File: config.mk
export PLATFORM = ihp-sg13g2
export DESIGN_NAME = ex_stage
export DESIGN_NICKNAME = d
export VERILOG_FILES = /design/src/rtl/ex_stage.sv
export SDC_FILE = /design/constraint.sdc
export NUM_CORES = 1
export LEC_CHECK = 0
export ABC_CLOCK_PERIOD_IN_PS = 5650
export BUFFER_PORTS_ARGS = -buffer_cell sg13g2_buf_2
export CAP_MARGIN = 40
export CORE_ASPECT_RATIO = 2
export CORE_MARGIN = 20
export CORE_UTILIZATION = 40
export CTS_CLUSTER_DIAMETER = 150
export CTS_CLUSTER_SIZE = 8
export DETAILED_ROUTE_END_ITERATION = 6
export HOLD_SLACK_MARGIN = 0.06
export SLEW_MARGIN = 30
export SYNTH_ARGS = -nofsm -noshare
export SYNTH_HDL_FRONTEND = slang
export SYNTH_SLANG_ARGS = --single-unit
File: constraint.sdc
create_clock -name clk -period 5.65 [get_ports clk]
set_clock_uncertainty 0.05 [all_clocks]
set_input_delay 0.8475 -clock clk [delete_from_list [all_inputs] [get_ports clk]]
set_output_delay 0.8475 -clock clk [all_outputs]
set_load 0.1 [all_outputs]
File: src/rtl/ex_stage.sv
// ex_stage: registered ALU execute stage with valid/ready handshake; ALU_SLT_EN adds signed set-less-than (0111).
module ex_stage (
  input  logic        clk,
  input  logic        rst,
  input  logic        flush,
  input  logic        in_valid,
  output logic        in_ready,
  input  logic [3:0]  alu_ctrl,
  input  logic [31:0] op_a,
  input  logic [31:0] op_b,
  input  logic [4:0]  rd,
  input  logic        reg_write,
  output logic        out_valid,
  input  logic        out_ready,
  output logic [31:0] result,
  output logic        zero,
  output logic [4:0]  out_rd,
  output logic        out_reg_write,
  output logic        illegal,
  output logic [15:0] op_count
);
`ifdef ALU_SLT_EN
  localparam bit SLT_EN = 1'b1;
`else
  localparam bit SLT_EN = 1'b0;
`endif
  logic        out_valid_q, out_valid_d, zero_q, zero_d, rw_q, rw_d, illegal_q, illegal_d;
  logic [31:0] result_q, result_d, alu_res;
  logic [4:0]  rd_q, rd_d;
  logic [15:0] cnt_q, cnt_d;
  logic        accept, xfer, is_add, is_sub, is_and, is_or, is_slt, legal;
  always_comb begin
    is_add   = alu_ctrl == 4'b0010;
    is_sub   = alu_ctrl == 4'b0110;
    is_and   = alu_ctrl == 4'b0000;
    is_or    = alu_ctrl == 4'b0001;
    is_slt   = SLT_EN && alu_ctrl == 4'b0111;
    legal    = is_add || is_sub || is_and || is_or || is_slt;
    alu_res  = is_add ? op_a + op_b :
               is_sub ? op_a - op_b :
               is_and ? op_a & op_b :
               is_or  ? op_a | op_b :
               is_slt ? {31'd0, $signed(op_a) < $signed(op_b)} : 32'd0;
    in_ready = !out_valid_q || out_ready;
    accept   = in_valid && in_ready && !flush;
    xfer     = out_valid_q && out_ready;
    out_valid_d = accept ? 1'b1 : (xfer || flush) ? 1'b0 : out_valid_q;
    result_d    = accept ? alu_res : result_q;
    zero_d      = accept ? alu_res == 32'd0 : zero_q;
    rd_d        = accept ? rd : rd_q;
    rw_d        = accept ? reg_write && legal : rw_q;
    illegal_d   = accept ? !legal : illegal_q;
    cnt_d       = cnt_q + {15'd0, xfer};
  end
  always_ff @(posedge clk) begin
    if (rst) begin
      out_valid_q <= 1'b0;
      result_q    <= 32'd0;
      zero_q      <= 1'b0;
      rd_q        <= 5'd0;
      rw_q        <= 1'b0;
      illegal_q   <= 1'b0;
      cnt_q       <= 16'd0;
    end else begin
      out_valid_q <= out_valid_d;
      result_q    <= result_d;
      zero_q      <= zero_d;
      rd_q        <= rd_d;
      rw_q        <= rw_d;
      illegal_q   <= illegal_d;
      cnt_q       <= cnt_d;
    end
  end
  assign out_valid     = out_valid_q;
  assign result        = result_q;
  assign zero          = zero_q;
  assign out_rd        = rd_q;
  assign out_reg_write = rw_q;
  assign illegal       = illegal_q;
  assign op_count      = cnt_q;
endmodule

# After elaboration in Yosys (flattened, before gate mapping)
# Cells that the tools add are included.
classes:
  add_sub_neg: 3
  eq_ne: 3
  mux: 6
  bitwise_logic: 2
  reduce_logical: 15
op_table:
  columns: ["cell", "count"]
  rows:
  - ["$mux W32", 4]
  - ["$add A32 B32 Y32", 1]
  - ["$and A32 B32 Y32", 1]
  - ["$logic_not A32 Y1", 1]
  - ["$or A32 B32 Y32", 1]
  - ["$sub A32 B32 Y32", 1]
  - ["$add A16 B1 Y16", 1]
  - ["$logic_or A1 B1 Y1", 5]
  - ["$eq A4 B1 Y1 const B", 1]
  - ["$eq A4 B2 Y1 const B", 1]
  - ["$eq A4 B3 Y1 const B", 1]
  - ["$logic_and A1 B1 Y1", 4]
  - ["$logic_not A4 Y1", 1]
  - ["$logic_not A1 Y1", 3]
  - ["$mux W1", 2]
  - ["$reduce_bool A2 Y1", 1]
word_totals:
  ff_bits: 57
  in_bits: 79
  out_inout_bits: 58
  elab_cells: 36

# Depth between registers and ports, before layout
# Gate-level depths: netlist of run 1.
logic_depth:
  ltp_word: 6
  depth_mapped: 18
  depth_no_buf: 14

# Worst setup path before layout of run 1
# OpenSTA, ideal clock, no wires.
synth_path:
  path_type: "input port to flip-flop"
  startpoint: "input op_a[10]"
  endpoint: "register zero_q (netlist: zero)"
  setup_time_ns: 0.117
  t_arrival_ns: 2.853
  required_time_ns: 5.483
  path_slack_ns: 2.630
  cell_stages: 16
  n_path_buf: 2
  cell_sequence: "buf_4 xor2_1 nor3_1 a221oi_1 a21oi_1 o21ai_1 and3_1 buf_4 xor2_1 a221oi_1 and4_1 nand4_1 nor4_2 nand4_1 nor3_1 a21o_1"
synth_between:
  elab_chain_len: 6
  elab_cells_between_ends: 9
  cone_classes: "2 x add/sub; 4 x mux; 2 x bitwise; 1 x reduce/logical"
synth_rtl:
  columns: ["element", "line_no", "source"]
  rows:
  - ["start, declared", "9", "input logic [31:0] op_a,"]
  - ["branches (longest 4 deep; another with $sub A32 B32 Y32)", null, null]
  - ["$mux W32 *", "39", "alu_res = is_add ? op_a + op_b :"]
  - ["$logic_not A32 Y1 *", "49", "zero_d = accept ? alu_res == 32'd0 : zero_q;"]
  - ["end signal, assigned", "67", "zero_q <= zero_d;"]
  - ["end, declared", "27", "logic out_valid_q, out_valid_d, zero_q, zero_d, rw_q, rw_d, illegal_q, illegal_d;"]
# Every way passes the cells marked *.
# A chain may end at the register's enable or synchronous reset.

# Final worst setup path of run 1
layout_path:
  startpoint: "input op_b[9]"
  endpoint: "register zero_q (netlist: zero)"
layout_between:
  elab_chain_len: 6
  elab_cells_between_ends: 9
  cone_classes: "2 x add/sub; 4 x mux; 2 x bitwise; 1 x reduce/logical"
layout_rtl:
  columns: ["element", "line_no", "source"]
  rows:
  - ["start, declared", "10", "input logic [31:0] op_b,"]
  - ["branches (longest 4 deep; another with $sub A32 B32 Y32)", null, null]
  - ["$mux W32 *", "39", null]
  - ["$logic_not A32 Y1 *", "49", null]
# Marked as above.

==> metrics, run 1 <==
outcome finished, violations left; failing checks max-fanout violations; Tap Count 0; Row Count 67; Setup Buffers After CTS 0; relative slew slack between 70% and 80%; most frequent cells in the layout nor2_1 (139), buf_2 (136), o21ai_1 (134); area fraction in compound gates after synthesis between 20% and 30%; RD Place Congestion approximately 0.53; Layout area overhead 15.23%; Total Nets Final between 1000 and 1500; Post-Synthesis Cells around 1200; Critical Path End Type flop; max-fanout violation count 1; CTS tree done; final wirelength around 39000 um; Crit path required time around 5.8 ns; Yosys reg bits 57; Internal ~1.1 mW; layout cell share with drive strength beyond 1 a little under an eighth; Layout Cells excl Fill around 1300; Switching Fraction roughly 28%; YS warnings 1; first-pass GRT wire length roughly 58000 um; # IOs roughly 140; GRT Total Usage between 10% and 20%; Seq/Total Area, Yosys about a fifth; Clock Power Share between 30% and 40%; Die H about 300 um; pin count of the biggest net entering global routing 17; Fin Setup TNS 0 ns; VDD IR max approximately 0.003 V; initial antenna violation count 0; Vias between 8000 and 9000; # hold bufs at CTS 0; Die W about 170 um; post-route ant nets 0; synthesized cell area approximately 0.013 sq mm; final hold vios 0; placed insts 1310; ANT cells 0; Resize count post-CTS 0; area of the core around 0.032 sq mm; latest clock arrival within the worst-skew pair between 0.2 and 0.3 ns; P_sw approximately 430 uW; maximum clock insertion buffer count 2; DIE AREA approximately 0.05 sq mm; final setup violation count 0; period utilisation layout around 63%; post-route design area between 0.015 and 0.02 sq mm; drt first-iter violations slightly below 800; H-tree Lvls 4; Max FO, Critical Path 8; IO buf count roughly 140; Remaining Overflow, GRT 0; final worst slack a little over 2 ns; crit start category input pin; DRC 0; Avg WL per Cell between 20 and 30 um; Main synth FF type dfrbpq_1; clk sink count between 50 and 60; Metal4 wire length ~4700 um; Final Power 1.541 mW; Simple-Gate Fraction of Synth Area a little over a third; unrepaired setup endpoints after global routing no; Starting Density around two fifths; fraction of synthesized area in multiplexers approximately 1.4%; average size of a mapped cell ~11 sq um; WL Metal3 around 14000 um; max frequency roughly 0.28 GHz; power share of the combinational group about 25%; xor/xnor share of the synthesized area under 10%; final hold slack 0.2504 ns; Vias/cell 6.665; wl on Metal2 roughly 20000 um; placed cell areas about 0.014 sq mm; P_leak around 1100 nW; Slew Limit Fails 0; largest family of logic cells by synthesized area simple AND/OR/NAND/NOR gates; DP Worst Slack between 1.5 and 2 ns; Flop pwr share 36.8%; commonest non-fill, non-tap cell in the layout nor2_1; Reg clk slew, reported paths approximately 0.030 ns; crit path DAT roughly 3.7 ns; Inserted Clock Buffers 17; pwr/cell area ~100 mW/mm^2; post-synthesis cell type count 33; root buffer cell buf_8; First-pass DRT Iterations 4; DP HPWL 32770 um; Tmin final between 3 and 4 ns; Crit Path Category input pin to flop; min-delay worst type flop to flop; final core utilization 46.87%; vias in the first global route 8090; Worst Max-Slew Pin Slew between 0.7 and 0.8 ns; max_cap viols 0
[final cells by class]
class	instances	area, sq um
repair buffers	209	1764
tie cells	57	413.7
fillers	2126	17240
clock inverters	7	38.10
flip-flops and latches	57	2792
clock buffers	17	749.3
multi-input cells	931	9152
inverters	56	304.8
[layer usage]
layer | part of all wire (%) | global-route usage [%]
Metal2 | 52 | 28.66
Metal3 | 36 | 12.88
Metal4 | 12 | 1.865
Metal5 | 0.075 | 0
[worst paths after layout]
path                               start                       to  slack [ns]  cells past startpoint
setup / recovery                 op_b[9]        zero$_SDFFE_PP0P_        2.07                     16
hold / removal    out_rd[2]$_SDFFE_PP0P_   out_rd[2]$_SDFFE_PP0P_        0.25                      2
setup reg to reg  op_count[0]$_SDFF_PP0_  op_count[15]$_SDFF_PP0_        3.58                     12
hold reg to reg   out_rd[2]$_SDFFE_PP0P_   out_rd[2]$_SDFFE_PP0P_        0.25                      2
[critical path: stages]
cell      delay, ns
buf_2          0.07
buf_1          0.18
xor2_1         0.32
nand4_1        0.17
nor4_1         0.14
a221oi_1       0.30
o21ai_1        0.18
nand3b_1       0.13
nand3_1        0.19
a221oi_1       0.25
and4_1         0.19
nand4_1        0.17
nor4_2         0.16
nand4_1        0.14
nor3_1         0.12
a21o_1         0.12
[synth_stat cells, types with 7 or more instances]
| cell | instances | area share [%] |
|---|---|---|
| and4_1 | 10 | 1.1 |
| o21ai_1 | 134 | 9.2 |
| and2_1 | 27 | 1.9 |
| mux2_1 | 10 | 1.4 |
| nor2b_1 | 20 | 1.4 |
| nor4_1 | 16 | 1.3 |
| buf_2 | 18 | 1.2 |
| nand3_1 | 46 | 3.2 |
| nor2_1 | 139 | 7.6 |
| inv_1 | 56 | 2.3 |
| a21o_1 | 25 | 2.4 |
| nand2_1 | 118 | 6.5 |
| or4_1 | 7 | 0.77 |
| buf_4 | 8 | 0.88 |
| xnor2_1 | 45 | 4.9 |
| nand4_1 | 20 | 1.6 |
| and3_1 | 21 | 2.0 |
| or2_1 | 16 | 1.1 |
| buf_1 | 79 | 4.3 |
| a221oi_1 | 33 | 3.6 |
| nor3_1 | 46 | 3.2 |
| nand3b_1 | 8 | 0.77 |
| a21oi_1 | 96 | 6.6 |
| a22oi_1 | 27 | 2.2 |
| xor2_1 | 31 | 3.4 |
| dfrbpq_1 | 57 | 21 |
| nand2b_1 | 24 | 1.6 |
[power groups by stage]
stage | sequential [mW] | clock [mW] | combinational (mW)
after floorplan | 0.615 | 0 | 0.241
after global placement | 0.572 | 0 | 0.377
after detailed placement | 0.572 | 0 | 0.381
after CTS | 0.567 | 0.596 | 0.382
after global routing | 0.568 | 0.617 | 0.422
final | 0.567 | 0.587 | 0.387
[logic make-up after synthesis]
family / after synthesis
AND/OR/NAND/NOR: 528
XOR/XNOR: 76
AO/OA/AOI/OAI: 317
other: 1
flip-flops: 57
buffers and inverters: 165
multiplexers: 10
[registers in the layout, summed over array words and instances, names as in the netlist]
| register | count |
|---|---|
| op_count | 16 |
| result | 32 |
| zero | 1 |
| illegal | 1 |
| out_valid | 1 |
| out_rd | 5 |
| out_reg_write | 1 |
Note: power is estimated with default switching activity, not from simulation.
==> run 2: changes to the inputs <==
ABC_AREA = 1   (was unset)
ABC_CLOCK_PERIOD_IN_PS = 3380   (was 5650)
clock period = 3.38 ns   (was 5.65 ns; I/O delays follow)
==> metrics, run 2 <==
outcome finished, violations left; failing checks max-fanout violations; Vias/cell 5.586 (-16%); Clock Power Share 39.5% (+1.4 points); Critical Path Start op_a[2]; Main synth FF type dfrbpq_1; xor/xnor share of the synthesized area 0.6378% (-7.7 points); most frequent cell after synthesis nand2_1; P_sw 659.9 uW (+55%); largest family of logic cells by synthesized area simple AND/OR/NAND/NOR gates; VDD IR max 0.007952 V (+170%); cells on worst reg2reg path 24 (+12); final worst slack 0.5501 ns (-1.520 ns); Hold EP out_rd[3]$_SDFFE_PP0P_; slowest stage cell, crit path nand3_1; GRT Total Usage 8.917% (-1.4 points); initial antenna violation count 0 (unchanged); Layout Cells excl Fill 1342 (+0.60%); Final Power 2.480 mW (+61%); layout cell share with drive strength beyond 1 17.29% (+5.3 points); Total Nets Final 1416 (+0.57%); Seq/Total Area, Yosys 24.54% (+3.4 points); pwr/cell area 179.3 mW/mm^2 (+77%); Fin Setup TNS 0 ns (unchanged); latest clock arrival within the worst-skew pair 0.29 ns (about the same); Tmin final 2.830 ns; Yosys top cell by area dfrbpq_1; Setup Buffers After CTS 0 (unchanged); Tap Count 0 (unchanged); Vias 7496 (-16%); Critical Path End Type flop; pin count of the biggest net entering global routing 17 (unchanged); Resize count post-CTS 0 (unchanged); Die W 159.3 um (-5.5%); DRC 0 (unchanged); Starting Density 40.79% (+0.11 points); Reg2Reg Setup Slack 0.90 ns (-2.68 ns); max frequency 0.3534 GHz; fraction of synthesized area in multiplexers 0% (-1.4 points); RD Place Congestion 0.5775 (+8.1%); placed insts 1318 (+0.61%); Flop pwr share 38.8% (+2.0 points); final core utilization 49.58% (+2.7 points); synthesized cell area 0.01138 sq mm (-14%); DP Worst Slack 0.2792 ns (-1.580 ns); max_cap viols 0 (unchanged); power share of the combinational group 21.7% (-3.4 points); Die H 278.5 um (-6.2%); fillers 1891 (-11%); crit path DAT 2.94 ns (-0.76 ns); Reg clk slew, reported paths 0.03 ns (about the same); area fraction in compound gates after synthesis 16.63% (-7.6 points); most frequent CP cell nand2_2; first-pass GRT wire length 45120 um (-22%); First-pass DRT Iterations 4 (unchanged); R2R Path End zero$_SDFFE_PP0P_; Slew Limit Fails 0 (unchanged); Internal 1.819 mW (+63%); relative slew slack 80.15% (+9.4 points); final hold vios 0 (unchanged); Simple-Gate Fraction of Synth Area 48.20% (+13 points); average size of a mapped cell 10.21 sq um (-11%); Hold Path Stages 2 (unchanged); vias in the first global route 6980 (-14%); period utilisation layout between 80% and 90%; most frequent cells in the layout nand2_1 (235), nor2_1 (164), inv_1 (157); synth cell count leaders nand2_1 (235), nor2_1 (164), inv_1 (150), a21oi_1 (116), nand3_1 (102); Row Count 62 (-7.5%); post-route ant nets 0 (unchanged); worst stage delay on the critical path 0.14 ns (-0.18 ns); Post-Synthesis Cells 1115 (-3.4%); unrepaired setup endpoints after global routing no; final wirelength 29350 um (-24%); Hold Path Origin out_rd[3]$_SDFFE_PP0P_; Yosys top cell area share 24.54% (+3.4 points); crit start category input pin; DP HPWL 25150 um (-23%); area of the core 0.02790 sq mm (-14%); root buffer cell buf_8; P_leak 904.2 nW (-20%); post-synthesis cell type count 32 (-3.0%); post-route design area 0.01383 sq mm (-9.1%); min-delay worst type flop to flop; Switching Fraction 26.61% (-1.1 points); maximum clock insertion buffer count 2 (unchanged); Area contributors post-synth dfrbpq_1 (25%), nand2_1 (15%), nor2_1 (10%); # hold bufs at CTS 0 (unchanged); placed cell areas 0.01304 sq mm (-9.6%); Yosys reg bits 57 (unchanged); commonest non-fill, non-tap cell in the layout nand2_1; IO buf count 136 (unchanged); clk sink count 57 (unchanged); Worst Max-Slew Pin Slew 0.4976 ns (-0.2353 ns); final hold slack 0.2325 ns (-0.01787 ns); # IOs 137 (unchanged); Layout area overhead 21.54%; ANT cells 0 (unchanged); drt first-iter violations 387 (-51%); CTS tree done; Remaining Overflow, GRT 0 (unchanged); max reg flops 32 (unchanged); Avg WL per Cell 21.87 um (-25%); YS warnings 1 (unchanged); final setup violation count 0 (unchanged); H-tree Lvls 4 (unchanged); Inserted Clock Buffers 17 (unchanged); DIE AREA 0.04436 sq mm (-11%); Worst R2R Start out_valid$_SDFFE_PP0P_; Crit Path Category input pin to flop; max-fanout violation count 1 (unchanged); Max FO, Critical Path 5 (-3); Crit path required time 3.49 ns (-2.28 ns)
[run 2: cell count changes in the layout (fill, tap and decap cells not counted), sizes merged, moves of 33 or more]
cell	before	now
buf	226	193
inv	63	163
nand2	118	294
nand3	46	102
o21ai	134	75
xnor2	45	3
[run 2: layout make-up]
class	instances	area, sq um	area share [%]
inverters	156	863.7	6.244
repair buffers	176	1524	11.02
flip-flops and latches	57	2792	20.19
tie cells	57	413.7	2.991
clock inverters	7	38.10	0.2755
multi-input cells	872	7450	53.86
clock buffers	17	749.3	5.418
[run 2: worst max-delay path by stage]
stage	to	cells past startpoint
after detailed placement	zero$_SDFFE_PP0P_	28
after global routing	zero$_SDFFE_PP0P_	28
after CTS	zero$_SDFFE_PP0P_	28
after global placement	zero$_SDFFE_PP0P_	28
final	zero$_SDFFE_PP0P_	32
after floorplan	zero$_SDFFE_PP0P_	25
[run 2: worst max-delay path, delay by kind of cell]
family,cells,cell delay [ns]
AO/OA/AOI/OAI,1,0.08
AND/OR/NAND/NOR,29,2.25
buffers and inverters,2,0.11
[run 2: layer usage]
layer,global-route usage (%),vias up,wire (um),share of wire [%]
Metal1,-,3996,-,-
Metal4,0.2379,0,1584,5.4
Metal5,0,-,0,0
Metal2,24.97,3274,16510,56
Metal3,12.11,226,11260,38
[run 2: kinds of logic after synthesis]
logic type                count (synthesis)
DFF                                      57
AOI/OAI and AO/OA                       203
and+or+nand+nor                         664
buffers and inverters                   185
xor gates and xnor gates                  5
other                                     1
[run 2: power by group through the flow]
| stage | combinational (mW) | clock (mW) | sequential (mW) |
|---|---|---|---|
| after floorplan | 0.286 | 0 | 1.06 |
| after global placement | 0.530 | 0 | 0.969 |
| after detailed placement | 0.534 | 0 | 0.969 |
| after CTS | 0.537 | 0.994 | 0.962 |
| after global routing | 0.594 | 1.03 | 0.963 |
| final | 0.538 | 0.980 | 0.961 |
==> run 3: changes to the inputs <==
ABC_CLOCK_PERIOD_IN_PS = 2900   (was 3380)
clock period = 2.9 ns   (was 3.38 ns; I/O delays follow)
==> metrics, run 3 (synthesis results as in run 2) <==
GRT Total Usage 9.093% (+0.18 points); Layout area overhead 24.92%; min-delay worst type input pin to flop; Tap Count 0 (unchanged); CTS tree done; layout cell share with drive strength beyond 1 17.49% (+0.21 points); worst stage delay on the critical path 0.14 ns (about the same); ANT cells 0 (unchanged); max frequency between 0.3 and 0.4 GHz; Max FO, Critical Path 6 (+1); pwr/cell area 205.3 mW/mm^2 (+15%); Crit path required time 3.01 ns (-0.48 ns); outcome finished, violations left; post-route ant nets 0 (unchanged); first-pass GRT wire length 46090 um (+2.1%); VDD IR max 0.003294 V (-59%); Hold Path Stages 2 (unchanged); DIE AREA 0.04436 sq mm (unchanged); Reg2Reg Setup Slack 0.53 ns (-0.37 ns); slowest stage cell, crit path nand3_1; # IOs 137 (unchanged); clk sink count 57 (unchanged); post-route design area 0.01422 sq mm (+2.8%); Fin Setup TNS 0 ns (unchanged); most frequent cells in the layout nand2_1 (233), nor2_1 (162), inv_1 (157); Metal4 wire length 1469 um (-7.3%); First-pass DRT Iterations 5 (+1); Tmin final 2.650 ns; wl on Metal2 17120 um (+3.7%); cells on worst reg2reg path 24 (unchanged); drt first-iter violations 467 (+21%); failing checks max-fanout violations; area of the core 0.02790 sq mm (unchanged); Slew Limit Fails 0 (unchanged); Reg clk slew, reported paths 0.03 ns (about the same); Hold Path Origin flush; Die H 278.5 um (unchanged); most frequent CP cell nand2_2; root buffer cell buf_8; latest clock arrival within the worst-skew pair 0.29 ns (about the same); Avg WL per Cell 21.49 um (-1.8%); H-tree Lvls 4 (unchanged); DP HPWL 25610 um (+1.8%); DRC 0 (unchanged); Total Nets Final 1463 (+3.3%); maximum clock insertion buffer count 2 (unchanged); WL Metal3 11250 um (about the same); Inserted Clock Buffers 17 (unchanged); P_leak 889.0 nW (-1.7%); crit start category input pin; pin count of the biggest net entering global routing 17 (unchanged); Remaining Overflow, GRT 0 (unchanged); crit path DAT 2.76 ns (-0.18 ns); Vias/cell 5.456 (-2.3%); Starting Density 40.79% (unchanged); max_cap viols 0 (unchanged); placed cell areas 0.01335 sq mm (+2.4%); final wirelength 29850 um (+1.7%); period utilisation layout between 90 and 100%; max-fanout violation count 1 (unchanged); Row Count 62 (unchanged); IO buf count 136 (unchanged); Hold EP out_valid$_SDFFE_PP0P_; relative slew slack 82.60% (+2.4 points); Worst Max-Slew Pin Slew 0.4362 ns (-0.06135 ns); Vias 7579 (+1.1%); initial antenna violation count 0 (unchanged); max reg flops 32 (unchanged); R2R Path End zero$_SDFFE_PP0P_; vias in the first global route 7121 (+2.0%); final hold vios 0 (unchanged); register area 0.002792 sq mm (unchanged); Crit Path Category input pin to flop; Die W 159.3 um (unchanged); Critical Path End Type flop; Worst R2R Start out_valid$_SDFFE_PP0P_; RD Place Congestion 0.5644 (-2.3%); multi-input logic area 0.007488 sq mm (+0.51%); commonest non-fill, non-tap cell in the layout nand2_1; fillers 1866 (-1.3%); final setup violation count 0 (unchanged)
-- run 3: changes by cell type in the layout (fill, tap and decap cells not counted) --
cell,previous run,this run
nor2b_1,39,38
nor3_2,3,5
buf_2,136,139
a21oi_2,1,2
nor3_1,27,25
a21oi_1,116,115
nor2_2,3,5
nor2b_2,4,5
buf_1,40,84
nor2_1,164,162
nand2_1,235,233
nand2_2,59,61
-- run 3: layout make-up --
cell class / instances / area share (%)
Timing Repair Buffer: 223 / 13.16
Clock inverter: 7 / 0.2680
Clock buffer: 17 / 5.271
Inverter: 156 / 6.075
Sequential cell: 57 / 19.64
Tie cell: 57 / 2.910
Multi-Input combinational cell: 872 / 52.67
-- run 3: worst max-delay path by stage --
stage / cells after the start / start / end / slack, ns
finish: 31 / op_b[1] / zero$_SDFFE_PP0P_ / 0.25
global route: 32 / op_a[0] / zero$_SDFFE_PP0P_ / -0.01
CTS: 32 / op_a[0] / zero$_SDFFE_PP0P_ / 0.20
detailed placement: 32 / op_a[0] / zero$_SDFFE_PP0P_ / -0.1
global placement: 32 / op_a[0] / zero$_SDFFE_PP0P_ / -0.02
floorplan: 25 / out_valid$_SDFFE_PP0P_ / zero$_SDFFE_PP0P_ / 0.04
-- run 3: per-layer routing --
metal   global-route usage, %  vias to the layer above  part of all wire [%]
Metal5                      0                        -                     0
Metal4                      0                        0                   4.9
Metal3                  12.10                      227                    38
Metal2                  26.04                     3273                    57
Metal1                      -                     4079                     -
-- run 3: worst max-delay path: cells and delay by family --
kind	cells	cell delay, ns
and+or+nand+nor	28	2.04
xor gates and xnor gates	1	0.13
buffers and inverters	1	0.09
AOI/OAI and AO/OA	1	0.08
-- run 3: power breakdown --
group | internal (mW) | switching (mW)
Combinational | 0.197 | 0.451
Sequential | 1.11 | 0.0139
Clock | 0.831 | 0.318
-- run 3: per-stage QoR --
stage | power (mW) | hold slack, ns | util [%] | cells | setup slack, ns
2_1_floorplan | 1.574 | 0.4437 | - | 1171 | 0.03937
4_1_cts | 2.939 | 0.2088 | 50.68 | 1384 | 0.1957
3_5_place_dp | 1.769 | 0.2298 | 47.86 | 1360 | -0.09821
5_1_grt | 3.046 | 0.1990 | 50.96 | 1389 | -0.01007
3_3_place_gp | 1.764 | 0.2250 | 47.86 | 1360 | -0.02004
6_report | 2.919 | 0.2265 | 50.96 | 1389 | 0.2501
-- run 3: timing repair --
| item | in CTS | in global routing |
|---|---|---|
| endpoints found under the hold margin | 0 | 0 |
| hold buffers | 0 | 0 |
| endpoints found under the setup margin | 0 | 1 |
| gates resized for setup | 0 | 8 |
| setup buffers | 0 | 5 |
